**src/rtl/z80_ram_arbiter.sv**
```systemverilog
// z80_ram_arbiter: shares one external SRAM between the Z80 (post-MMU address)
// and a single DMA requester. Every access is a fixed ACC_CYC-clock strobe cycle.
// The Z80 is stalled through nWAIT while its access is pending. A starvation
// counter forces the DMA through after STARVE_LIM consecutive contested CPU grants.
module z80_ram_arbiter #(
    parameter int AW         = 20,
    parameter int ACC_CYC    = 2,
    parameter int STARVE_LIM = 4
) (
    input  logic          clk,
    input  logic          nRESET,
    input  logic          nMREQ,
    input  logic          nRD,
    input  logic          nWR,
    input  logic          pt_hit,
    input  logic [AW-1:0] cpu_addr,
    input  logic [7:0]    cpu_wdata,
    output logic [7:0]    cpu_rdata,
    output logic          nWAIT,
    input  logic          dma_req,
    input  logic          dma_we,
    input  logic [AW-1:0] dma_addr,
    input  logic [7:0]    dma_wdata,
    output logic          dma_ack,
    output logic [7:0]    dma_rdata,
    output logic [AW-1:0] sram_addr,
    output logic [7:0]    sram_wdata,
    input  logic [7:0]    sram_rdata,
    output logic          sram_nCE,
    output logic          sram_nOE,
    output logic          sram_nWE
);

    localparam int CW = (ACC_CYC > 1) ? $clog2(ACC_CYC) : 1;
    localparam int SW = $clog2(STARVE_LIM + 1);

    typedef enum logic [1:0] {S_IDLE, S_CPU, S_DMA} state_t;

    state_t          r_state;
    state_t          w_next;
    logic [CW-1:0]   r_cyc;
    logic [SW-1:0]   r_starve;
    logic [AW-1:0]   r_sram_addr;
    logic [7:0]      r_sram_wdata;
    logic            r_we;
    logic            r_cpu_done;
    logic [7:0]      r_cpu_rdata;
    logic            r_dma_ack;
    logic [7:0]      r_dma_rdata;

    logic            w_cpu_pend;
    logic            w_dma_pend;
    logic            w_cpu_win;
    logic            w_dma_win;
    logic            w_last;
    logic            w_acc;

    // A CPU access finished while nMREQ stays low must not be re-issued;
    // nRD and nWR both low still counts as a request (handled as a write).
    assign w_cpu_pend = ~nMREQ & (~nRD | ~nWR) & ~pt_hit & ~r_cpu_done;
    // The requester only sees dma_ack one clock later, so ignore its still-high
    // request in the ack cycle to avoid a spurious second access.
    assign w_dma_pend = dma_req & ~r_dma_ack;
    assign w_last     = (r_cyc == CW'(ACC_CYC - 1));
    assign w_acc      = (r_state != S_IDLE);

    // State register
    always_ff @(posedge clk or negedge nRESET) begin
        if (!nRESET) r_state <= S_IDLE;
        else         r_state <= w_next;
    end

    // Next state: arbitration happens only in IDLE; accesses run to their last cycle
    always_comb begin
        w_next    = r_state;
        w_cpu_win = 1'b0;
        w_dma_win = 1'b0;
        case (r_state)
            S_IDLE: begin
                if (w_cpu_pend && !(w_dma_pend && r_starve >= SW'(STARVE_LIM))) begin
                    w_cpu_win = 1'b1;
                    w_next    = S_CPU;
                end else if (w_dma_pend) begin
                    w_dma_win = 1'b1;
                    w_next    = S_DMA;
                end
            end
            S_CPU, S_DMA: if (w_last) w_next = S_IDLE;
            default: w_next = S_IDLE;
        endcase
    end

    // Outputs: strobes decode from state so a reset drops them immediately
    always_comb begin
        nWAIT    = ~w_cpu_pend;
        sram_nCE = ~w_acc;
        sram_nOE = ~(w_acc & ~r_we);
        // Write strobe releases in the last cycle so data is held past nWE rise
        sram_nWE = ~(w_acc & r_we & ~w_last);
    end

    // Access datapath: grant capture, cycle count, starvation, completion
    always_ff @(posedge clk or negedge nRESET) begin
        if (!nRESET) begin
            r_cyc        <= '0;
            r_starve     <= '0;
            r_sram_addr  <= '0;
            r_sram_wdata <= '0;
            r_we         <= 1'b0;
            r_cpu_done   <= 1'b0;
            r_cpu_rdata  <= '0;
            r_dma_ack    <= 1'b0;
            r_dma_rdata  <= '0;
        end else begin
            r_cyc     <= (w_acc && !w_last) ? r_cyc + CW'(1) : '0;
            r_dma_ack <= (r_state == S_DMA) && w_last;

            if (w_cpu_win) begin
                r_sram_addr  <= cpu_addr;
                r_sram_wdata <= cpu_wdata;
                r_we         <= ~nWR;
            end else if (w_dma_win) begin
                r_sram_addr  <= dma_addr;
                r_sram_wdata <= dma_wdata;
                r_we         <= dma_we;
            end

            if (r_state == S_IDLE) begin
                if (!w_dma_pend || w_dma_win) r_starve <= '0;
                else if (w_cpu_win)           r_starve <= r_starve + SW'(1);
            end

            // A CPU that dropped nMREQ mid-access gets no data and no done flag
            if (nMREQ)                                  r_cpu_done <= 1'b0;
            else if ((r_state == S_CPU) && w_last)      r_cpu_done <= 1'b1;

            if ((r_state == S_CPU) && w_last && !nMREQ && !r_we) r_cpu_rdata <= sram_rdata;
            if ((r_state == S_DMA) && w_last && !r_we)           r_dma_rdata <= sram_rdata;
        end
    end

    assign sram_addr  = r_sram_addr;
    assign sram_wdata = r_sram_wdata;
    assign cpu_rdata  = r_cpu_rdata;
    assign dma_ack    = r_dma_ack;
    assign dma_rdata  = r_dma_rdata;

endmodule

```
**config.mk**
```make
export PLATFORM = ihp-sg13g2
export DESIGN_NAME = z80_ram_arbiter
export DESIGN_NICKNAME = d
export VERILOG_FILES = /design/src/rtl/z80_ram_arbiter.sv
export SDC_FILE = /design/constraint.sdc
export NUM_CORES = 1
export LEC_CHECK = 0
export ABC_AREA = 1
export ABC_CLOCK_PERIOD_IN_PS = 1400
export BUFFER_PORTS_ARGS = -buffer_cell sg13g2_buf_2
export CORE_MARGIN = 25
export CORE_UTILIZATION = 55
export CTS_BUF_LIST = sg13g2_buf_2 sg13g2_buf_4 sg13g2_buf_8
export DETAILED_ROUTE_END_ITERATION = 8
export GPL_ROUTABILITY_DRIVEN = 0
export GPL_TIMING_DRIVEN = 0
export PLACE_DENSITY = 0.89
export SLEW_MARGIN = 5
export SYNTH_ARGS = -nofsm -noshare
export SYNTH_HDL_FRONTEND = slang
export SYNTH_SLANG_ARGS = --single-unit
```
**constraint.sdc**
```tcl
create_clock -name clk -period 1.4 [get_ports clk]
set_input_delay 0 -clock clk [delete_from_list [all_inputs] [get_ports clk]]
set_output_delay 0 -clock clk [all_outputs]
set_load 0.01 [all_outputs]
```
==> metrics.md, run 1 <==
| Metric | Value |
|---|---|
| Status | complete, no violations |
| Slowest Stage Delay on Critical Path | 360 ps |
| Largest net degree at the start of global routing | 9 |
| Final instance area | about 7000 um^2 |
| CTS root buf | buf_4 |
| Total Routing Usage GR | 0.0872 |
| R2R Setup Slk | about 120 ps |
| Synthesized cell area | between 4000 and 5000 um^2 |
| Leak | between 150 and 200 nW |
| Hold crit path type | in2reg |
| Critical path depth | 13 |
| Diodes inserted | 0 |
| First-pass GRT wire length | between 20000 and 25000 um |
| Worst hold path depth | 5 |
| Vias in the first global route | 2933 |
| Cell family with most CP delay | buffers and inverters |
| Relative slew slack | 0.898 |
| GRT busiest layer | Metal2 |
| Max-slew violations | 0 |
| WP data required | between 1500 and 2000 ps |
| Share of post-route cells with drive strength above 1 | 0.308 |
| Most common cell after layout, fill and taps aside | buf_2 |
| Post-CTS Setup Inserts | 0 |
| Worst-case reg-to-reg path depth | 11 |
| Seq/Total Area, Yosys | 0.520 |
| Setup TNS | 0 ps |
| Clock tree from TritonCTS | done |
| Hold Path End | sram_addr[0]$_DFFE_PN0P_ |
| Hold slack final | 11.9 ps |
| GR Util Metal4 | 0.00149 |
| Syn nets | 429 |
| HPWL Detailed | ~11000 um |
| Final period utilization | 0.930 |
| # DRC | 0 |
| CTS clk-pin slew, worst paths | roughly 50 ps |
| Syn_area_per_cell | between 10 and 15 um^2 |
| Clk buf depth | 2 |
| Initial core utilization | 0.582 |
| CTS Buf Count | 9 |
| Worst IR Drop VDD | just under 10 mV |
| CORE AREA | around 8600 um^2 |
| DIE HEIGHT | about 150 um |
| Vias/cell | between 5 and 6 |
| Setup-failing EPs final | 0 |
| Layout Utilization | 0.796 |
| Crit-path cells | dlygate4sd3_1, buf_2, nor2_2, nand3_1, buf_4, nor2_2, nand2_2, buf_4, buf_16, buf_1, nand2_2, nand2_1, nand2_1 |
| Routed length per instance | around 25 um |
| Pwr/cell area | ~820 nW/um^2 |
| Yosys warning count | 1 |
| Metal2 GRT Util | 0.235 |
| Fin. Hold Viols | 0 |
| I/O pin cnt | 121 |
| #FFs+latches synth | 53 |
| CP max FO | 8 |
| Most frequent cells in the layout | 133 x buf_2, 129 x nand2_1, 53 x dfrbpq_1 |
| Final ANT Viol Nets | 0 |
| Tightest Pin Transition | between 200 and 300 ps |
| Clk_skew | about 7.5 ps |
| Critical Path AT | 1420 ps |
| Cell count after synthesis | between 300 and 400 |
| Drt pass-1 iters | 4 |
| Cell variety after synth | 18 |
| DR iter-0 viols | between 200 and 300 |
| R2R Path End | sram_addr[13]$_DFFE_PN0P_ |
| Initial antenna violation count | 0 |
| Critical path class | in2reg |
| Area Overhead vs Synth | 36.7% |
| Die area | 21100 um^2 |
| # rows | 24 |
| R2r startpoint | r_cpu_done$_DFFE_PN0P_ |
| Num tapcells | 0 |
| Element type at the critical path start | input port |
| Reported max-cap violation count | 0 |
| Filler cells | 366 |
| Clock latency on the worst-skew pair | 230 ps |
| IO buf count | 120 |
| RSZ-0062 raised after global routing | no |
| Buffers & Inverters on Critical Path | 6 |
| Vias | 2885 |
| GR Util Metal3 | 0.125 |
| Crit-path slowest cell | dlygate4sd3_1 |
| Placed cell area | between 6000 and 7000 um^2 |
| Sink Count | between 50 and 60 |
| Layout net count | 610 |
| Max-fanout violation count | 0 |
| H-tree levels | 3 |
| Fmax | 768 MHz |
| Tmin final | between 1000 and 1500 ps |
| Total routed wirelength | roughly 14000 um |
| Hold_sp | dma_addr[0] |
| Grt ovf | 0 |
| Capturing element type of the critical path | flop |
| Die Width | between 100 and 150 um |
==> metrics by stage <==
stage	setup slack, ps	power [mW]	std cells
floorplan	486	4.07	357
global placement	373	4.85	477
detailed placement	31.6	4.99	503
CTS	54.9	5.60	538
global route	21.7	5.92	539
finish	98.5	5.58	539
==> final cells by class <==
type                    count  area [um^2]  area share
flip-flops and latches     53         2600       0.380
multi-input cells         238         1920       0.281
repair buffers            170         1680       0.246
inverters                  47          256      0.0375
plain buffers              19          232      0.0340
clock buffers               9          131      0.0191
clock inverters             3         16.3     0.00239
==> cell usage after synthesis, drive strengths merged <==
| cell | count | area [um^2] |
|---|---|---|
| nand2 | 141 | 1070 |
| dfrbpq | 53 | 2600 |
| inv | 47 | 256 |
| nor2 | 37 | 283 |
| nor3 | 30 | 272 |
| buf | 19 | 232 |
| o21ai | 16 | 145 |
| nand3 | 5 | 45.4 |
| a21oi | 3 | 27.2 |
| nand3b | 2 | 25.4 |
| xnor2 | 2 | 29.0 |
| nand2b | 1 | 9.07 |
| nor2b | 1 | 9.07 |
==> logic make-up (layout without fill, tap and decap cells) <==
group	after synthesis	after routing	share of synthesized area
xor gates and xnor gates	2	2	0.00581
and+or+nand+nor	217	217	0.342
DFF	53	53	0.520
AOI/OAI and AO/OA	19	19	0.0345
buffers and inverters	66	248	0.0977
==> routing by layer <==
metal,vias up,routed length (um)
Metal1,1487,-
Metal2,1282,7350
Metal3,116,5440
Metal4,0,722
Metal5,-,0
==> flip-flops by register name, summed over array words and instances (netlist names), 2 cells and up <==
register,flops
r_starve,3
sram_wdata,8
dma_rdata,8
cpu_rdata,8
sram_addr,20
r_state,2
==> worst max path at each step <==
stage | from | endpoint | slack [ps]
2_1_floorplan | dma_ack$_DFF_PN0_ | sram_addr[10]$_DFFE_PN0P_ | 490
3_3_place_gp | dma_ack$_DFF_PN0_ | sram_addr[17]$_DFFE_PN0P_ | 370
3_5_place_dp | dma_ack$_DFF_PN0_ | sram_addr[10]$_DFFE_PN0P_ | 30
4_1_cts | dma_ack$_DFF_PN0_ | sram_addr[5]$_DFFE_PN0P_ | 50
5_1_grt | r_cpu_done$_DFFE_PN0P_ | sram_addr[13]$_DFFE_PN0P_ | 20
6_report | nMREQ | sram_addr[10]$_DFFE_PN0P_ | 100
==> worst register-to-register path, stage by stage, from the launching register on <==
cell      delay (ps)
dfrbpq_1         180
inv_1             40
nand3_1           50
buf_4            100
nand2_1           80
nand2_2           60
buf_4            100
buf_1            160
buf_2            150
buf_2            140
nand2_1           80
nand2_1           50
==> repair_timing <==
item | in CTS | in global routing
endpoints found under the setup margin | 1 | 18
endpoints found under the hold margin | 31 | 1
gates resized for setup | 1 | 6
hold buffers | 23 | 1
==> where the power goes <==
| group | internal, mW | switching [mW] |
|---|---|---|
| Clock | 0.244 | 0.319 |
| Combinational | 0.809 | 1.04 |
| Sequential | 2.96 | 0.211 |
| Total | 4.01 | 1.57 |
No activity file was read; power rests on OpenSTA's default activity.
==> inputs of run 2 (changes only) <==
--- a/config.mk
+++ b/config.mk
@@ -14,7 +14,7 @@
 export DETAILED_ROUTE_END_ITERATION = 8
 export GPL_ROUTABILITY_DRIVEN = 0
 export GPL_TIMING_DRIVEN = 0
-export PLACE_DENSITY = 0.89
+export PLACE_DENSITY = 0.95
 export SLEW_MARGIN = 5
 export SYNTH_ARGS = -nofsm -noshare
 export SYNTH_HDL_FRONTEND = slang
==> run 2 against run 1 <==
Die area stayed put. Via count grew 2.7%. Sequential share of layout area grew 0.12 points. Sequential cell count is the same. Non-clock buffer count grew 1. Cell area down 0.32%. Critical path type is now reg2reg. First-iteration DRC count down 21%. Combinational power about the same. Sequential power about the same.
==> metrics.md, run 2 (synthesis gave the netlist of run 1 again) <==
| Metric | Value |
|---|---|
| Status | complete, no violations |
| Layout net count | 611 (+0.16%) |
| # rows | 24 (unchanged) |
| Reported max-cap violation count | 0 (unchanged) |
| Critical Path AT | 1440 ps (+20 ps) |
| CP max FO | 8 (unchanged) |
| Die Width | 145 um (unchanged) |
| Setup-failing EPs final | 0 (unchanged) |
| Fin. Hold Viols | 0 (unchanged) |
| Wl on Metal2 | 7390 um (+0.54%) |
| Placed cell area | 6280 um^2 (+0.12%) |
| Tmin final | 1320 ps (+18.3 ps) |
| # DRC | 0 (unchanged) |
| Tightest Pin Transition | 249 ps (-7.26 ps) |
| Final ANT Viol Nets | 0 (unchanged) |
| IO buf count | 120 (unchanged) |
| CORE AREA | 8580 um^2 (unchanged) |
| Clk_skew | 7.55 ps (+0.0979 ps) |
| Most common cell after layout, fill and taps aside | buf_2 |
| Routed wl Metal3 | 5640 um (+3.6%) |
| Drt pass-1 iters | 5 (+1) |
| Capturing element type of the critical path | flop |
| DR iter-0 viols | 218 (-21%) |
| Element type at the critical path start | flop |
| Grt ovf | 0 (unchanged) |
| Diodes inserted | 0 (unchanged) |
| Most frequent cells in the layout | 135 x buf_2, 129 x nand2_1, 53 x dfrbpq_1 |
| Num tapcells | 0 (unchanged) |
| Clock tree from TritonCTS | done |
| Share of post-route cells with drive strength above 1 | 0.309 (+0.00128) |
| Leak | 166 nW (+2.2%) |
| Hold slack final | 6.41 ps (-5.51 ps) |
| Max reg flops | 20 (unchanged) |
| Sink Count | 53 (unchanged) |
| HPWL Detailed | 10500 um (-0.91%) |
| Clk buf depth | 2 (unchanged) |
| Tot Pwr | 5.60 mW (+0.37%) |
| Layout Utilization | 0.794 (-0.00254) |
| Worst IR Drop VDD | 7.08 mV (-28%) |
| CTS Buf Count | 9 (unchanged) |
| CTS clk-pin slew, worst paths | 50 ps (about the same) |
| Largest net degree at the start of global routing | 9 (unchanged) |
| Initial core utilization | 0.582 (unchanged) |
| RSZ-0062 raised after global routing | no |
| Final period utilization | 0.943 (+0.0131) |
| WP data required | 1520 ps (about the same) |
| Initial antenna violation count | 0 (unchanged) |
| I/O pin cnt | 121 (unchanged) |
| Critical path class | reg2reg |
| Vias | 2962 (+2.7%) |
| Area Overhead vs Synth | 36.2% |
| Max-fanout violation count | 0 (unchanged) |
| Die area | 21100 um^2 (unchanged) |
| DIE HEIGHT | 145 um (unchanged) |
| Relative slew slack | 0.901 (+0.00289) |
| Total routed wirelength | 13800 um (+1.9%) |
| Hold crit path type | in2reg |
| H-tree levels | 3 (unchanged) |
| Fmax | 758 MHz (-1.4%) |
| Total Routing Usage GR | 0.0870 (-0.000186) |
| Pwr/cell area | 823 nW/um^2 (+0.69%) |
| Routed wl Metal4 | 738 um (+2.2%) |
| Max-slew violations | 0 (unchanged) |
| First-pass GRT wire length | 20300 um (-1.5%) |
| Clock latency on the worst-skew pair | 240 ps (about the same) |
| Vias in the first global route | 2915 (-0.61%) |
| Final instance area | 6810 um^2 (-0.32%) |
| Vias/cell | 5.49 (+2.5%) |
| Routed length per instance | 25.5 um (+1.7%) |
| R2R Setup Slk | 80 ps (-40 ps) |
| CTS root buf | buf_4 |
-- run 2: cell count changes in the layout (fill, tap and decap cells not counted) --
cell,delta
nand2b_2,-1
nand2b_1,+1
buf_1,+2
dlygate4sd3_1,-3
buf_2,+2
-- run 2: routing by layer --
layer / global-route usage / share of wire
Metal5: 0 / 0
Metal3: 0.123 / 0.41
Metal4: 0.00192 / 0.054
Metal2: 0.236 / 0.54
-- run 2: worst paths after layout --
| check | start | endpoint | cells after the start |
|---|---|---|---|
| max | dma_ack$_DFF_PN0_ | sram_addr[13]$_DFFE_PN0P_ | 10 |
| min | dma_addr[17] | sram_addr[17]$_DFFE_PN0P_ | 5 |
| max reg2reg | dma_ack$_DFF_PN0_ | sram_addr[13]$_DFFE_PN0P_ | 10 |
| min reg2reg | r_cyc$_DFF_PN0_ | r_cyc$_DFF_PN0_ | 1 |
| max in group asynchronous | nRESET | dma_rdata[3]$_DFFE_PN0P_ | 4 |
| min in group asynchronous | nRESET | sram_addr[17]$_DFFE_PN0P_ | 2 |
-- run 2: layout make-up --
class | instances | area (um^2)
flip-flops and latches | 53 | 2600
multi-input cells | 238 | 1910
fillers | 353 | 1770
repair buffers | 171 | 1660
inverters | 47 | 256
plain buffers | 19 | 232
clock buffers | 9 | 131
clock inverters | 3 | 16.3
-- run 2: where the power goes --
group / total (mW) / switching [mW] / internal (mW)
sequential: 3.17 / 0.217 / 2.96
combinational: 1.86 / 1.05 / 0.808
clock: 0.573 / 0.329 / 0.244
total: 5.60 / 1.60 / 4.01
-- run 2: what timing repair did --
item | CTS | global route
pin swaps | 0 | 1
gates resized for setup | 1 | 7
setup buffers | 0 | 3
hold endpoints to repair | 28 | 1
hold buffers | 20 | 1
endpoints found under the setup margin | 7 | 20
-- run 2: through the flow --
| stage | instances | setup TNS [ps] | setup slack (ps) |
|---|---|---|---|
| floorplan | 357 | 0 | 486 |
| global placement | 477 | 0 | 383 |
| detailed placement | 504 | -505 | -93.0 |
| CTS | 536 | 0 | 5.24 |
| global route | 540 | 0 | 3.98 |
| finish | 540 | 0 | 80.2 |
-- run 2: worst max-delay path, cell delays in order, from the launching register on --
cell and delay [ps]:
dfrbpq_1 180, nand2b_1 160, nor2_2 90, buf_2 100
buf_2 120, buf_4 120, buf_1 170, nor3_1 80
nor2_1 70, nand2_1 70, nand2_1 40
==> inputs of run 3 (changes only) <==
--- a/config.mk
+++ b/config.mk
@@ -15,6 +15,7 @@
 export GPL_ROUTABILITY_DRIVEN = 0
 export GPL_TIMING_DRIVEN = 0
 export PLACE_DENSITY = 0.95
+export SKIP_CTS_REPAIR_TIMING = 1
 export SLEW_MARGIN = 5
 export SYNTH_ARGS = -nofsm -noshare
 export SYNTH_HDL_FRONTEND = slang
==> constraint.sdc (replaced) <==
create_clock -name clk -period 1.4 [get_ports clk]
set_input_delay 0 -clock clk [delete_from_list [all_inputs] [get_ports clk]]
set_output_delay 0 -clock clk [all_outputs]
set_load 0.1 [all_outputs]
==> run 3 against run 2 <==
Combinational power increased by 110%. Core utilization decreased by 0.99 points. Final cell count decreased by 0.93%. Via count decreased by 1.1%. Critical path depth increased by 3. Global-route usage decreased by 0.51 points. First-iteration DRC count increased by 5.5%. Count of clock-buffer cells in the layout unchanged. Sequential share of layout area increased by 0.48 points. Total power increased by 35%. Wire length decreased by 3.0%. Maximum frequency decreased by 0.65%. Critical endpoint is now sram_addr[9]$_DFFE_PN0P_. Highest routed layer unchanged.
==> metrics.md, run 3 (synthesis gave the netlist of run 1 again) <==
| Metric | Value |
|---|---|
| Clk_skew | 8.72 ps (+1.17 ps) |
| Placed insts | 504 (unchanged) |
| Worst IR Drop VDD | 9.01 mV (+27%) |
| Status | complete, no violations |
| CTS Buf Count | 9 (unchanged) |
| Num tapcells | 0 (unchanged) |
| Tmin final | 1330 ps (+8.68 ps) |
| Reported max-cap violation count | 0 (unchanged) |
| Die area | 21100 um^2 (unchanged) |
| Vias in the first global route | 2800 (-3.9%) |
| Int Pwr | 4.02 mW (+0.26%) |
| Pwr/cell area | 1130 nW/um^2 (+37%) |
| First-pass GRT wire length | 19100 um (-5.6%) |
| CP max FO | 8 (unchanged) |
| Hold crit path type | in2reg |
| HPWL Detailed | 10500 um (unchanged) |
| Seq pwr share | 0.418 (-0.148) |
| H-tree levels | 3 (unchanged) |
| Grt ovf | 0 (unchanged) |
| # rows | 24 (unchanged) |
| Drt pass-1 iters | 4 (-1) |
| Fin. Hold Viols | 0 (unchanged) |
| Switch Pwr | 3.56 mW (+120%) |
| Clock latency on the worst-skew pair | 240 ps (about the same) |
| Layout net count | 606 (-0.82%) |
| Leak | 169 nW (+1.8%) |
| Max reg flops | 20 (unchanged) |
| Sink Count | 53 (unchanged) |
| Max-fanout violation count | 0 (unchanged) |
| Final Worst Setup Slack | 71.5 ps (-8.68 ps) |
| Area Overhead vs Synth | 34.5% |
| Clock tree from TritonCTS | done |
| Initial antenna violation count | 0 (unchanged) |
| Die Width | 145 um (unchanged) |
| Combinational share of power | 0.506 (+0.174) |
| Max-slew violations | 0 (unchanged) |
| IO buf count | 120 (unchanged) |
| Most frequent cells in the layout | 133 x buf_2, 129 x nand2_1, 53 x dfrbpq_1 |
| Non-filler cells in the finished layout | 535 (-0.93%) |
| DR iter-0 viols | 230 (+5.5%) |
| Capturing element type of the critical path | flop |
| Element type at the critical path start | input port |
| CORE AREA | 8580 um^2 (unchanged) |
| Setup TNS | 0 ps (unchanged) |
| # DRC | 0 (unchanged) |
| Share of post-route cells with drive strength above 1 | 0.308 (-0.000848) |
| Final instance area | 6720 um^2 (-1.3%) |
| Setup-failing EPs final | 0 (unchanged) |
| Routed length per instance | 24.9 um (-2.1%) |
| Clk buf depth | 2 (unchanged) |
| Pre-CTS setup slack | -93.0 ps (unchanged) |
| Most common cell after layout, fill and taps aside | buf_2 |
| Tot Pwr | 7.58 mW (+35%) |
| CTS root buf | buf_4 |
| I/O pin cnt | 121 (unchanged) |
| CTS clk-pin slew, worst paths | 50 ps (about the same) |
| Vias | 2928 (-1.1%) |
| Tightest Pin Transition | 257 ps (+8.46 ps) |
| Critical path class | in2reg |
| Final period utilization | 0.949 (+0.00620) |
| Relative slew slack | 0.897 (-0.00337) |
| Diodes inserted | 0 (unchanged) |
| Filler cells | 358 (+1.4%) |
| Total routed wirelength | 13300 um (-3.0%) |
| Hold slack final | 5.34 ps (-1.08 ps) |
| Final ANT Viol Nets | 0 (unchanged) |
| Vias/cell | 5.47 (-0.22%) |
| Initial core utilization | 0.582 (unchanged) |
| Total Routing Usage GR | 0.0818 (-0.00512) |
| Clk pwr share | 0.075 (-0.027) |
| Largest net degree at the start of global routing | 9 (unchanged) |
| Switching share of power | 0.470 (+0.185) |
| Placed cell area | 6280 um^2 (unchanged) |
| WP data required | 1520 ps (about the same) |
| DIE HEIGHT | 145 um (unchanged) |
| Fmax | 753 MHz (-0.65%) |
| Layout Utilization | 0.784 (-0.00994) |
| Critical Path AT | 1450 ps (about the same) |
[run 3: cell types whose count changed in the layout (fill, tap and decap cells not counted)]
cell / delta
buf_2: -2
buf_1: +2
dlygate4sd3_1: -5
[run 3: per-layer routing]
layer	global-route usage	up-vias	routed length, um
Metal5	0	-	0
Metal4	0	0	571
Metal3	0.120	110	5570
Metal2	0.219	1343	7200
Metal1	-	1475	-
[run 3: final timing paths]
check / start / endpoint / slack, ps / depth (start not counted)
hold / removal: dma_addr[17] / sram_addr[17]$_DFFE_PN0P_ / 5 / 5
min in group asynchronous: nRESET / sram_addr[17]$_DFFE_PN0P_ / 70 / 2
setup reg to reg: dma_ack$_DFF_PN0_ / sram_addr[13]$_DFFE_PN0P_ / 80 / 10
setup / recovery: nMREQ / sram_addr[9]$_DFFE_PN0P_ / 70 / 13
max in group asynchronous: nRESET / dma_rdata[3]$_DFFE_PN0P_ / 870 / 4
hold reg to reg: r_cyc$_DFF_PN0_ / r_cyc$_DFF_PN0_ / 280 / 1
[run 3: critical path, cell delays in order]
cell and delay [ps]:
dlygate4sd3_1 370, buf_2 90, nor2_2 50, nand3_1 70, buf_4 100, buf_4 80, buf_1 140, buf_2 130
buf_1 140, nor3_1 110, nor2_1 60, nand2_1 40, nand2_1 60
[run 3: power groups by stage]
stage | clock, mW | sequential, mW | combinational [mW]
after CTS | 0.580 | 3.17 | 3.79
final | 0.570 | 3.17 | 3.84
after detailed placement | 0 | 3.19 | 3.78
after global placement | 0 | 3.18 | 3.65
after floorplan | 0 | 5.09 | 0.956
after global routing | 0.644 | 3.22 | 4.04
[run 3: area by class of cell]
class	count	area, um^2	area share
Multi-Input combinational cell	238	1910	0.284
Sequential cell	53	2600	0.386
Clock buffer	9	131	0.0194
Timing Repair Buffer	166	1580	0.235
Buffer	19	232	0.0345
Inverter	47	256	0.0381
Clock inverter	3	16.3	0.00243
